File: src/rtl/mux_pkg.sv
// rtl/mux_pkg.sv - shared types and select-range helper for the mux serializer
package mux_pkg;

    localparam int N_DEFAULT = 3;

    typedef enum logic {
        IDLE  = 1'b0,
        SHIFT = 1'b1
    } state_t;

    // Ascending order starts at 0 and ends at x-1; descending is the mirror.
    function automatic int unsigned sel_bound(input bit msb_first, input bit want_end,
                                              input int unsigned x);
        return (msb_first ^ want_end) ? x - 1 : 0;
    endfunction

endpackage

File: src/rtl/sel_counter.sv
// rtl/sel_counter.sv - N-bit up/down select counter with load and terminal flag
module sel_counter #(
    parameter int          N      = 3,
    parameter bit          DOWN   = 1'b0,
    parameter logic [N-1:0] START = '0,
    parameter logic [N-1:0] TERM  = '1
) (
    input  logic         clk,
    input  logic         rst,
    input  logic         load,
    input  logic         en,
    output logic [N-1:0] count,
    output logic         tc
);

    always_ff @(posedge clk or posedge rst) begin
        if (rst) begin
            count <= '0;
        end else if (load) begin
            count <= START;
        end else if (en) begin
            count <= DOWN ? count - 1'b1 : count + 1'b1;
        end
    end

    assign tc = (count == TERM);

endmodule

File: src/rtl/mux_sel_serializer.sv
// rtl/mux_sel_serializer.sv - drives an N:1 mux as a flow-controlled parallel-to-serial converter
import mux_pkg::*;

module mux_sel_serializer #(
    parameter int N         = N_DEFAULT,
    parameter bit MSB_FIRST = 1'b0
) (
    input  logic            clk,
    input  logic            rst,
    input  logic            load_valid,
    output logic            load_ready,
    input  logic [2**N-1:0] load_data,
    output logic [2**N-1:0] data_in,
    output logic [N-1:0]    s_line,
    input  logic            mux_out,
    output logic            ser_valid,
    input  logic            ser_ready,
    output logic            ser_data,
    output logic            ser_last,
    output logic            busy
);

    localparam int           X         = 2**N;
    localparam logic [N-1:0] START_SEL = N'(sel_bound(MSB_FIRST, 1'b0, X));
    localparam logic [N-1:0] END_SEL   = N'(sel_bound(MSB_FIRST, 1'b1, X));

    state_t state, state_nxt;
    logic   load_fire;
    logic   beat;
    logic   at_end;

    always_ff @(posedge clk or posedge rst) begin
        if (rst) begin
            state   <= IDLE;
            data_in <= '0;
        end else begin
            state <= state_nxt;
            if (load_fire) begin
                data_in <= load_data;
            end
        end
    end

    // A word may be accepted in the same cycle the previous one emits its last bit.
    always_comb begin
        state_nxt  = state;
        busy       = (state == SHIFT);
        ser_valid  = (state == SHIFT);
        ser_last   = (state == SHIFT) && at_end;
        ser_data   = mux_out;
        load_ready = (state == IDLE) || (ser_last && ser_ready);
        load_fire  = load_valid && load_ready;
        beat       = ser_valid && ser_ready;
        case (state)
            IDLE: begin
                if (load_fire) state_nxt = SHIFT;
            end
            SHIFT: begin
                if (beat && ser_last) state_nxt = load_fire ? SHIFT : IDLE;
            end
            default: state_nxt = IDLE;
        endcase
    end

    sel_counter #(
        .N     (N),
        .DOWN  (MSB_FIRST),
        .START (START_SEL),
        .TERM  (END_SEL)
    ) u_sel_counter (
        .clk   (clk),
        .rst   (rst),
        .load  (load_fire),
        .en    (beat && !ser_last),
        .count (s_line),
        .tc    (at_end)
    );

endmodule
File: config.mk
export PLATFORM = asap7
export DESIGN_NAME = mux_sel_serializer
export DESIGN_NICKNAME = d
export VERILOG_FILES = /design/src/rtl/mux_pkg.sv /design/src/rtl/sel_counter.sv /design/src/rtl/mux_sel_serializer.sv
export SDC_FILE = /design/constraint.sdc
export NUM_CORES = 1
export LEC_CHECK = 0
export BUFFER_PORTS_ARGS = -buffer_cell BUFx3_ASAP7_75t_R
export CAP_MARGIN = 30
export CORE_MARGIN = 1
export CORE_UTILIZATION = 49
export CORNER = TC
export CTS_CLUSTER_SIZE = 14
export DETAILED_ROUTE_END_ITERATION = 7
export PLACE_DENSITY = 0.79
export RECOVER_POWER = 100
export SLEW_MARGIN = 15
export SYNTH_ARGS = -nofsm -noshare
export SYNTH_HDL_FRONTEND = slang
export SYNTH_SLANG_ARGS = --single-unit
File: constraint.sdc
# times in ps, capacitances in fF
create_clock -name clk -period 240 [get_ports clk]
set_input_delay 12 -clock clk [delete_from_list [all_inputs] [get_ports clk]]
set_output_delay 12 -clock clk [all_outputs]
set_load 5 [all_outputs]
==> results.sh, run 1 <==
export IMPL_drt_m2_wl_um=70
export IMPL_hold_path_class="in2async"
export IMPL_layout_drive_gt1_share=0.4914
export IMPL_p_leak_nw=9.565
export IMPL_io_pins=29
export IMPL_vias_per_cell=5.061
export IMPL_start_util=0.5226
export IMPL_wl_m4_um=16
export IMPL_drtIter0Drc=25
export IMPL_clockBufferDepth=2
export IMPL_critical_path_arrival_ps=209
export IMPL_tightest_slew_ps=100.2
export IMPL_fmax_ghz=4.516
export IMPL_synthArstFlopShare=1.000
export IMPL_clockRootBuffer="BUFx2"
export IMPL_hold_violations=0
export IMPL_setup_tns_final_ps=0
export IMPL_place_gp_congestion=0.5012
export IMPL_hold_ws_ps=6.983
export IMPL_track_usage=0.06277
export IMPL_multiInputGateArea_um2=4.491
export IMPL_crit_chain="NOR3x2, AOI21x1, INVx1, BUFx2"
export IMPL_n_antenna_cell=0
export IMPL_ys_seq_elements=12
export IMPL_cts_resized_gates=0
export IMPL_wl_per_cell_um=1.331
export IMPL_synth_top_area_cell="DFFASRHQNx1"
export IMPL_min_period_over_period=0.9227
export IMPL_slew_headroom=0.6868
export IMPL_grt_ovfl_total=0
export IMPL_drv_cap=0
export IMPL_netlist_area_um2=10.12
export IMPL_drt_first_pass_iters=4
export IMPL_ys_flop_type="DFFASRHQNx1"
export IMPL_post_place_ws_ps=32.30
export IMPL_drt_total_wl_um=197
export IMPL_die_h_um=6.544
export IMPL_grt_max_degree=13
export IMPL_finalNetCount=130
export IMPL_yosysSeqAreaShare=0.4496
export IMPL_cts_sinks=12
export IMPL_syn2layout_area_growth_pct=38.90
export IMPL_wl_m3_um=99
export IMPL_io_buffers=26
export IMPL_numCtsBuffers=3
export IMPL_synthTopCellsByCount="INVx1, NAND2x1, DFFASRHQNx1"
export IMPL_max_stage_delay_ps=78
export IMPL_hpwl_um=148.3
export IMPL_drc=0
export IMPL_skew_ps=2.705
export IMPL_cts_tree="done"
export IMPL_rows=16
export IMPL_yosysWarningCount=1
export IMPL_reg2reg_slack_ps=30
export IMPL_startpoint_type="flip-flop"
export IMPL_outcome="finished, final reports clean"
export IMPL_coreArea_um2=19.36
export IMPL_critPathSlowestCell="DFFASRHQNx1"
export IMPL_grt_pass1_wl_um=333
export IMPL_seqCellArea_um2=4.549
export IMPL_required_ps=228
export IMPL_die_w_um=6.544
export IMPL_vdd_ir_drop_max_mv=8.597
export IMPL_slew_violations=0
export IMPL_finalSetupViolCount=0
export IMPL_num_vias=749
export IMPL_clk_latency_ps=41
export IMPL_synth_avg_cell_area_um2=0.1367
export IMPL_grt_pass1_vias=807
export IMPL_final_cell_count_no_fill=148
export IMPL_synthTopCellsByArea="DFFASRHQNx1, OA22x2, NAND2x1, OR2x2, INVx1"
export IMPL_placedCellCount=139
export IMPL_synth_distinct_cells=16
export IMPL_criticalPathCategory="reg2out"
export IMPL_postRouteAntennaNets=0
export IMPL_fillers=115
export IMPL_synth_top_area_frac=0.4496
export IMPL_rsz0062_at_grt="no"
export IMPL_synthCells=74
export IMPL_cp_max_fo=4
export IMPL_setup_ws_ps=18.54
export IMPL_crit_family="flip-flops"
export IMPL_dieArea_um2=42.82
export IMPL_cp_buffers_inverters=2
export IMPL_htree_levels=1
export IMPL_powerDensity_mw_per_mm2=28240
export IMPL_path_clk_slew_ps=23
export IMPL_period_minus_slack_ps=221.5
export IMPL_cp_end_kind="output port"
final cells by class:
| class | instances | area share |
|---|---|---|
| Multi-Input combinational cell | 41 | 0.3195 |
| Tie cell | 12 | 0.03734 |
| Sequential cell | 12 | 0.3237 |
| Inverter | 16 | 0.05083 |
| Clock buffer | 4 | 0.02801 |
| Timing Repair Buffer | 31 | 0.1743 |
| Tap cell | 32 | 0.06639 |
worst reg2reg max path: cells and delay by family (launching register included):
kind / cells / stage delay, ps
AOI/OAI and AO/OA: 2 / 49
and+or+nand+nor: 1 / 32
buffers and inverters: 1 / 34
DFF: 1 / 78
routing by layer:
metal / vias up / share of wire / GRT usage
M1: 303 / - / -
M6: 0 / 0 / 0
M7: - / 0 / 0
M2: 381 / 0.36 / 0.1153
M5: 0 / 0.056 / 0.03381
M3: 48 / 0.50 / 0.1350
M4: 17 / 0.081 / 0.02100
through the flow:
step / total power, mW / area, µm² / util
CTS: 0.4139 / 14.32 / 0.7395
global placement: 0.3548 / 13.52 / 0.6980
detailed placement: 0.3569 / 13.52 / 0.6980
global route: 0.4109 / 14.06 / 0.7259
finish: 0.3969 / 14.06 / 0.7259
floorplan: 0.2938 / 10.60 / -
cell usage in the layout (no fill, tap or decap), types with 2 or more instances in the layout:
cell / synthesis / layout
NAND2x1: 13 / 13
AO32x1: 2 / 2
INVx1: 13 / 15
DFFASRHQNx1: 12 / 12
BUFx2: 4 / 21
AO21x1: 3 / 3
BUFx3: 0 / 13
OR2x2: 9 / 9
OA22x2: 8 / 8
TIEHIx1: 1 / 12
registers in the layout (all words and copies together), names as in the netlist:
name and count:
data_in 8, u_sel_counter.count 3, busy 1
logic make-up after synthesis:
group           Yosys count  synth area share
compound gates           15            0.1902
simple gates             25            0.2378
other cells               1          0.004323
flops                    12            0.4496
xor+xnor                  1           0.01585
buf+inv                  20            0.1023
where the power goes:
part,internal [mW],switching [mW],leakage (nW)
Combinational,0.0981,0.128,6.81
Clock,0.0267,0.0194,0.443
Sequential,0.100,0.0249,2.31
Total,0.225,0.172,9.57
worst paths after layout:
path	depth (start not counted)	endpoint	from
worst min-delay path	3	data_in[7]	rst
min in group clk	3	u_sel_counter.count[2]	ser_ready
max in group asynchronous	3	u_sel_counter.count[2]	rst
worst max register to register	4	data_in[2]	u_sel_counter.count[2]
worst min register to register	2	data_in[6]	data_in[6]
worst max-delay path	4	load_ready	u_sel_counter.count[2]
timing repair:
item | CTS | global route
endpoints found under the hold margin | 13 | 0
setup endpoints to repair | 1 | 0
hold buffers | 2 | 0
setup buffers | 3 | 0
(Power assumes the default switching activity.)
==> run 2: changes to the inputs <==
Settings changed: CORE_UTILIZATION 49 to 53, PLACE_DENSITY 0.79 to 0.85, SLEW_MARGIN 15 to not set.
Clock period 240 ps to 269 ps, I/O delays scaled along.
==> results.sh, run 2 (synthesis results as in run 1) <==
export IMPL_num_vias=755
export IMPL_layout_commonest_cell="BUFx2"
export IMPL_postRouteAntennaNets=0
export IMPL_final_core_util=0.7775
export IMPL_fillers=96
export IMPL_required_ps=256
export IMPL_cts_sinks=12
export IMPL_clockBufferDepth=2
export IMPL_wl_m3_um=103
export IMPL_cts_tree="done"
export IMPL_numCtsBuffers=3
export IMPL_drt_first_pass_iters=2
export IMPL_layout_drive_gt1_share=0.4643
export IMPL_io_buffers=26
export IMPL_criticalPathCategory="reg2out"
export IMPL_min_period_over_period=0.9354
export IMPL_n_antenna_cell=0
export IMPL_vdd_ir_drop_max_mv=6.373
export IMPL_grt_ovfl_total=0
export IMPL_outcome="finished, final reports clean"
export IMPL_start_util=0.5784
export IMPL_hpwl_um=151.9
export IMPL_rows=15
export IMPL_grt_pass1_wl_um=322
export IMPL_syn2layout_area_growth_pct=34.43
export IMPL_die_w_um=6.369
export IMPL_tightest_slew_ps=99.96
export IMPL_design_area_um2=13.60
export IMPL_track_usage=0.06223
export IMPL_critical_path_arrival_ps=238
export IMPL_top_register="data_in"
export IMPL_rr_worst_depth=3
export IMPL_drt_total_wl_um=197
export IMPL_finalNetCount=127
export IMPL_fmax_ghz=3.974
export IMPL_clockRootBuffer="BUFx2"
export IMPL_drc=0
export IMPL_slew_violations=0
export IMPL_hold_buffers=2
export IMPL_wl_m4_um=15
export IMPL_powerDensity_mw_per_mm2=24580
export IMPL_die_h_um=6.369
export IMPL_drt_m2_wl_um=62
export IMPL_cts_resized_gates=0
export IMPL_period_minus_slack_ps=251.6
export IMPL_vias_per_cell=5.317
export IMPL_largest_reg_flops=8
export IMPL_hold_ws_ps=9.567
export IMPL_grt_max_degree=13
export IMPL_coreArea_um2=17.50
export IMPL_finalSetupViolCount=0
export IMPL_grt_pass1_vias=769
export IMPL_dieArea_um2=40.56
export IMPL_place_gp_congestion=0.4981
export IMPL_startpoint_type="flip-flop"
export IMPL_mostFrequentLayoutCells="BUFx2, INVx1, BUFx3"
export IMPL_drtIter0Drc=10
export IMPL_skew_ps=2.363
export IMPL_hold_violations=0
export IMPL_wl_per_cell_um=1.387
export IMPL_cp_max_fo=10
export IMPL_dr_max_layer_used="M5"
export IMPL_dpl_cell_area_um2=13.46
export IMPL_slew_headroom=0.6876
export IMPL_hold_path_cell_count=3
export IMPL_cp_end_kind="output port"
export IMPL_htree_levels=1
export IMPL_p_leak_nw=9.107
export IMPL_io_pins=29
export IMPL_rsz0062_at_grt="no"
export IMPL_clk_latency_ps=40
export IMPL_setup_tns_final_ps=0
export IMPL_postCtsSetupBuffers=0
export IMPL_hold_path_class="in2reg"
export IMPL_path_clk_slew_ps=21
export IMPL_drv_cap=0
run 2: stage by stage:
step,power [mW],cells,setup slack [ps]
floorplan,0.2621,85,75.78
global placement,0.3161,137,64.74
detailed placement,0.3191,137,60.97
CTS,0.3467,142,14.14
global route,0.3451,142,6.705
finish,0.3344,142,17.37
run 2: final cells by class:
type,instances,area (µm²),share of cell area
flip-flops and latches,12,4.549,0.3344
multi-input cells,41,4.491,0.3301
repair buffers,28,2.245,0.1651
well taps,30,0.8748,0.06431
inverters,16,0.6998,0.05145
tie cells,12,0.5249,0.03859
clock buffers,3,0.2187,0.01608
run 2: metal layers:
layer  up-vias  global-route usage
M1         296                   -
M2         390              0.1142
M3          46              0.1319
M4          23             0.02347
M5           0             0.03545
M6           0                   0
M7           -                   0
run 2: worst paths after layout:
path	slack, ps	endpoint	start
worst max-delay path	17	load_ready	u_sel_counter.count[2]
worst min-delay path	10	u_sel_counter.count[2]	ser_ready
worst max register to register	61	data_in[1]	u_sel_counter.count[2]
worst min register to register	78	data_in[0]	data_in[0]
max in group asynchronous	236	u_sel_counter.count[1]	rst
min in group asynchronous	10	data_in[1]	rst
run 2: where the power goes:
group          internal, mW  leakage [nW]  switching [mW]
combinational        0.0827          6.59           0.109
sequential           0.0893          2.31          0.0254
clock                0.0115         0.205          0.0166
total                 0.184          9.11           0.151
run 2: worst max-delay path, stage by stage (launching register included):
cell and delay, ps:
DFFASRHQNx1 79, NOR3x2 32, AOI21x1 42, INVx1 16, BUFx3 26
==> run 3: changes to the inputs <==
Settings changed: CORE_UTILIZATION 53 to 30, PLACE_DENSITY 0.85 to not set.
==> results.sh, run 3 (synthesis results as in run 1) <==
export IMPL_num_vias=737
export IMPL_drt_first_pass_iters=3
export IMPL_start_util=0.3089
export IMPL_fmax_ghz=4.001
export IMPL_place_gp_congestion=0.5180
export IMPL_drv_cap=0
export IMPL_slew_headroom=0.6782
export IMPL_vdd_ir_drop_max_mv=9.363
export IMPL_cp_max_fo=10
export IMPL_path_clk_slew_ps=22
export IMPL_p_leak_nw=9.107
export IMPL_track_usage=0.04376
export IMPL_io_buffers=26
export IMPL_cts_tree="done"
export IMPL_clk_latency_ps=40
export IMPL_fillers=180
export IMPL_tightest_slew_ps=103.0
export IMPL_skew_ps=3.039
export IMPL_htree_levels=1
export IMPL_dieArea_um2=60.95
export IMPL_finalNetCount=127
export IMPL_dpl_cell_area_um2=13.81
export IMPL_worstHoldStart="ser_ready"
export IMPL_rsz0062_at_grt="no"
export IMPL_drt_total_wl_um=197
export IMPL_grt_pass1_vias=779
export IMPL_grt_ovfl_total=0
export IMPL_powerDensity_mw_per_mm2=23780
export IMPL_total_power_mw=0.3318
export IMPL_rows=21
export IMPL_required_ps=256
export IMPL_top_register="data_in"
export IMPL_cp_buffers_inverters=2
export IMPL_critical_path_arrival_ps=236
export IMPL_outcome="finished, final reports clean"
export IMPL_numCtsBuffers=3
export IMPL_clockRootBuffer="BUFx2"
export IMPL_hpwl_um=146.2
export IMPL_n_antenna_cell=0
export IMPL_crit_family="flip-flops"
export IMPL_finalSetupViolCount=0
export IMPL_postRouteAntennaNets=0
export IMPL_critPathSlowestCell="DFFASRHQNx1"
export IMPL_drc=0
export IMPL_coreArea_um2=32.76
export IMPL_cts_sinks=12
export IMPL_period_minus_slack_ps=249.9
export IMPL_largest_reg_flops=8
export IMPL_layout_drive_gt1_share=0.4643
export IMPL_clockBufferDepth=2
export IMPL_cp_end_kind="output port"
export IMPL_hold_path_class="in2reg"
export IMPL_die_w_um=7.807
export IMPL_postCtsSetupBuffers=0
export IMPL_max_stage_delay_ps=83
export IMPL_grt_max_degree=13
export IMPL_mostFrequentLayoutCells="BUFx2, INVx1, BUFx3"
export IMPL_slew_violations=0
export IMPL_layout_commonest_cell="BUFx2"
export IMPL_crit_start="u_sel_counter.count[0]"
export IMPL_hold_violations=0
export IMPL_min_period_over_period=0.9290
export IMPL_cts_resized_gates=0
export IMPL_drtIter0Drc=14
export IMPL_wl_per_cell_um=1.279
export IMPL_startpoint_type="flip-flop"
export IMPL_grt_pass1_wl_um=328
export IMPL_hold_buffers=2
export IMPL_syn2layout_area_growth_pct=37.89
export IMPL_setup_tns_final_ps=0
export IMPL_vias_per_cell=4.786
export IMPL_crit_chain="NOR3x2, AOI21x1, INVx1, BUFx3"
export IMPL_timing_rr_start="u_sel_counter.count[2]"
export IMPL_die_h_um=7.807
export IMPL_io_pins=29
export IMPL_design_area_um2=13.95
export IMPL_criticalPathCategory="reg2out"
run 3: final cells by class:
| class | count | area (µm²) | share of cell area |
|---|---|---|---|
| inverters | 16 | 0.6998 | 0.05016 |
| multi-input cells | 41 | 4.491 | 0.3218 |
| clock buffers | 3 | 0.2187 | 0.01567 |
| flip-flops and latches | 12 | 4.549 | 0.3260 |
| tie cells | 12 | 0.5249 | 0.03762 |
| well taps | 42 | 1.225 | 0.08777 |
| repair buffers | 28 | 2.245 | 0.1609 |
run 3: per-stage QoR:
step           hold WS [ps]  utilization  std cells  setup slack (ps)
6_report              8.813       0.4259        154             19.09
5_1_grt               7.828       0.4259        154             4.576
4_1_cts               7.738       0.4326        154             12.88
3_5_place_dp          27.00       0.4215        149             59.67
3_3_place_gp          27.00       0.4215        149             62.63
2_1_floorplan         17.05            -         85             75.78
run 3: worst reg2reg max path, stage by stage (launching register included):
cell and delay [ps]:
DFFASRHQNx1 78, NOR3x2 32, AOI21x1 42, OA22x2 38
run 3: metal layers:
metal,track usage,vias to the layer above,wire (µm)
M1,-,296,-
M2,0.09316,385,77
M3,0.07602,40,81
M4,0.02361,16,24
M5,0.02594,0,13
M6,0,0,0
M7,0,-,0
run 3: where the power goes:
| group | total, mW | switching, mW | leakage [nW] | internal, mW |
|---|---|---|---|---|
| Clock | 0.0275 | 0.0159 | 0.205 | 0.0115 |
| Sequential | 0.114 | 0.0245 | 2.31 | 0.0894 |
| Combinational | 0.191 | 0.108 | 6.59 | 0.0827 |
run 3: path summary, 6_finish.rpt:
path / end / slack, ps / cells past startpoint
setup reg to reg: data_in[6] / 61 / 3
hold reg to reg: data_in[0] / 78 / 2
min in group asynchronous: data_in[5] / 11 / 3
hold / removal: u_sel_counter.count[2] / 9 / 3
setup / recovery: load_ready / 19 / 4
max in group asynchronous: data_in[4] / 235 / 3
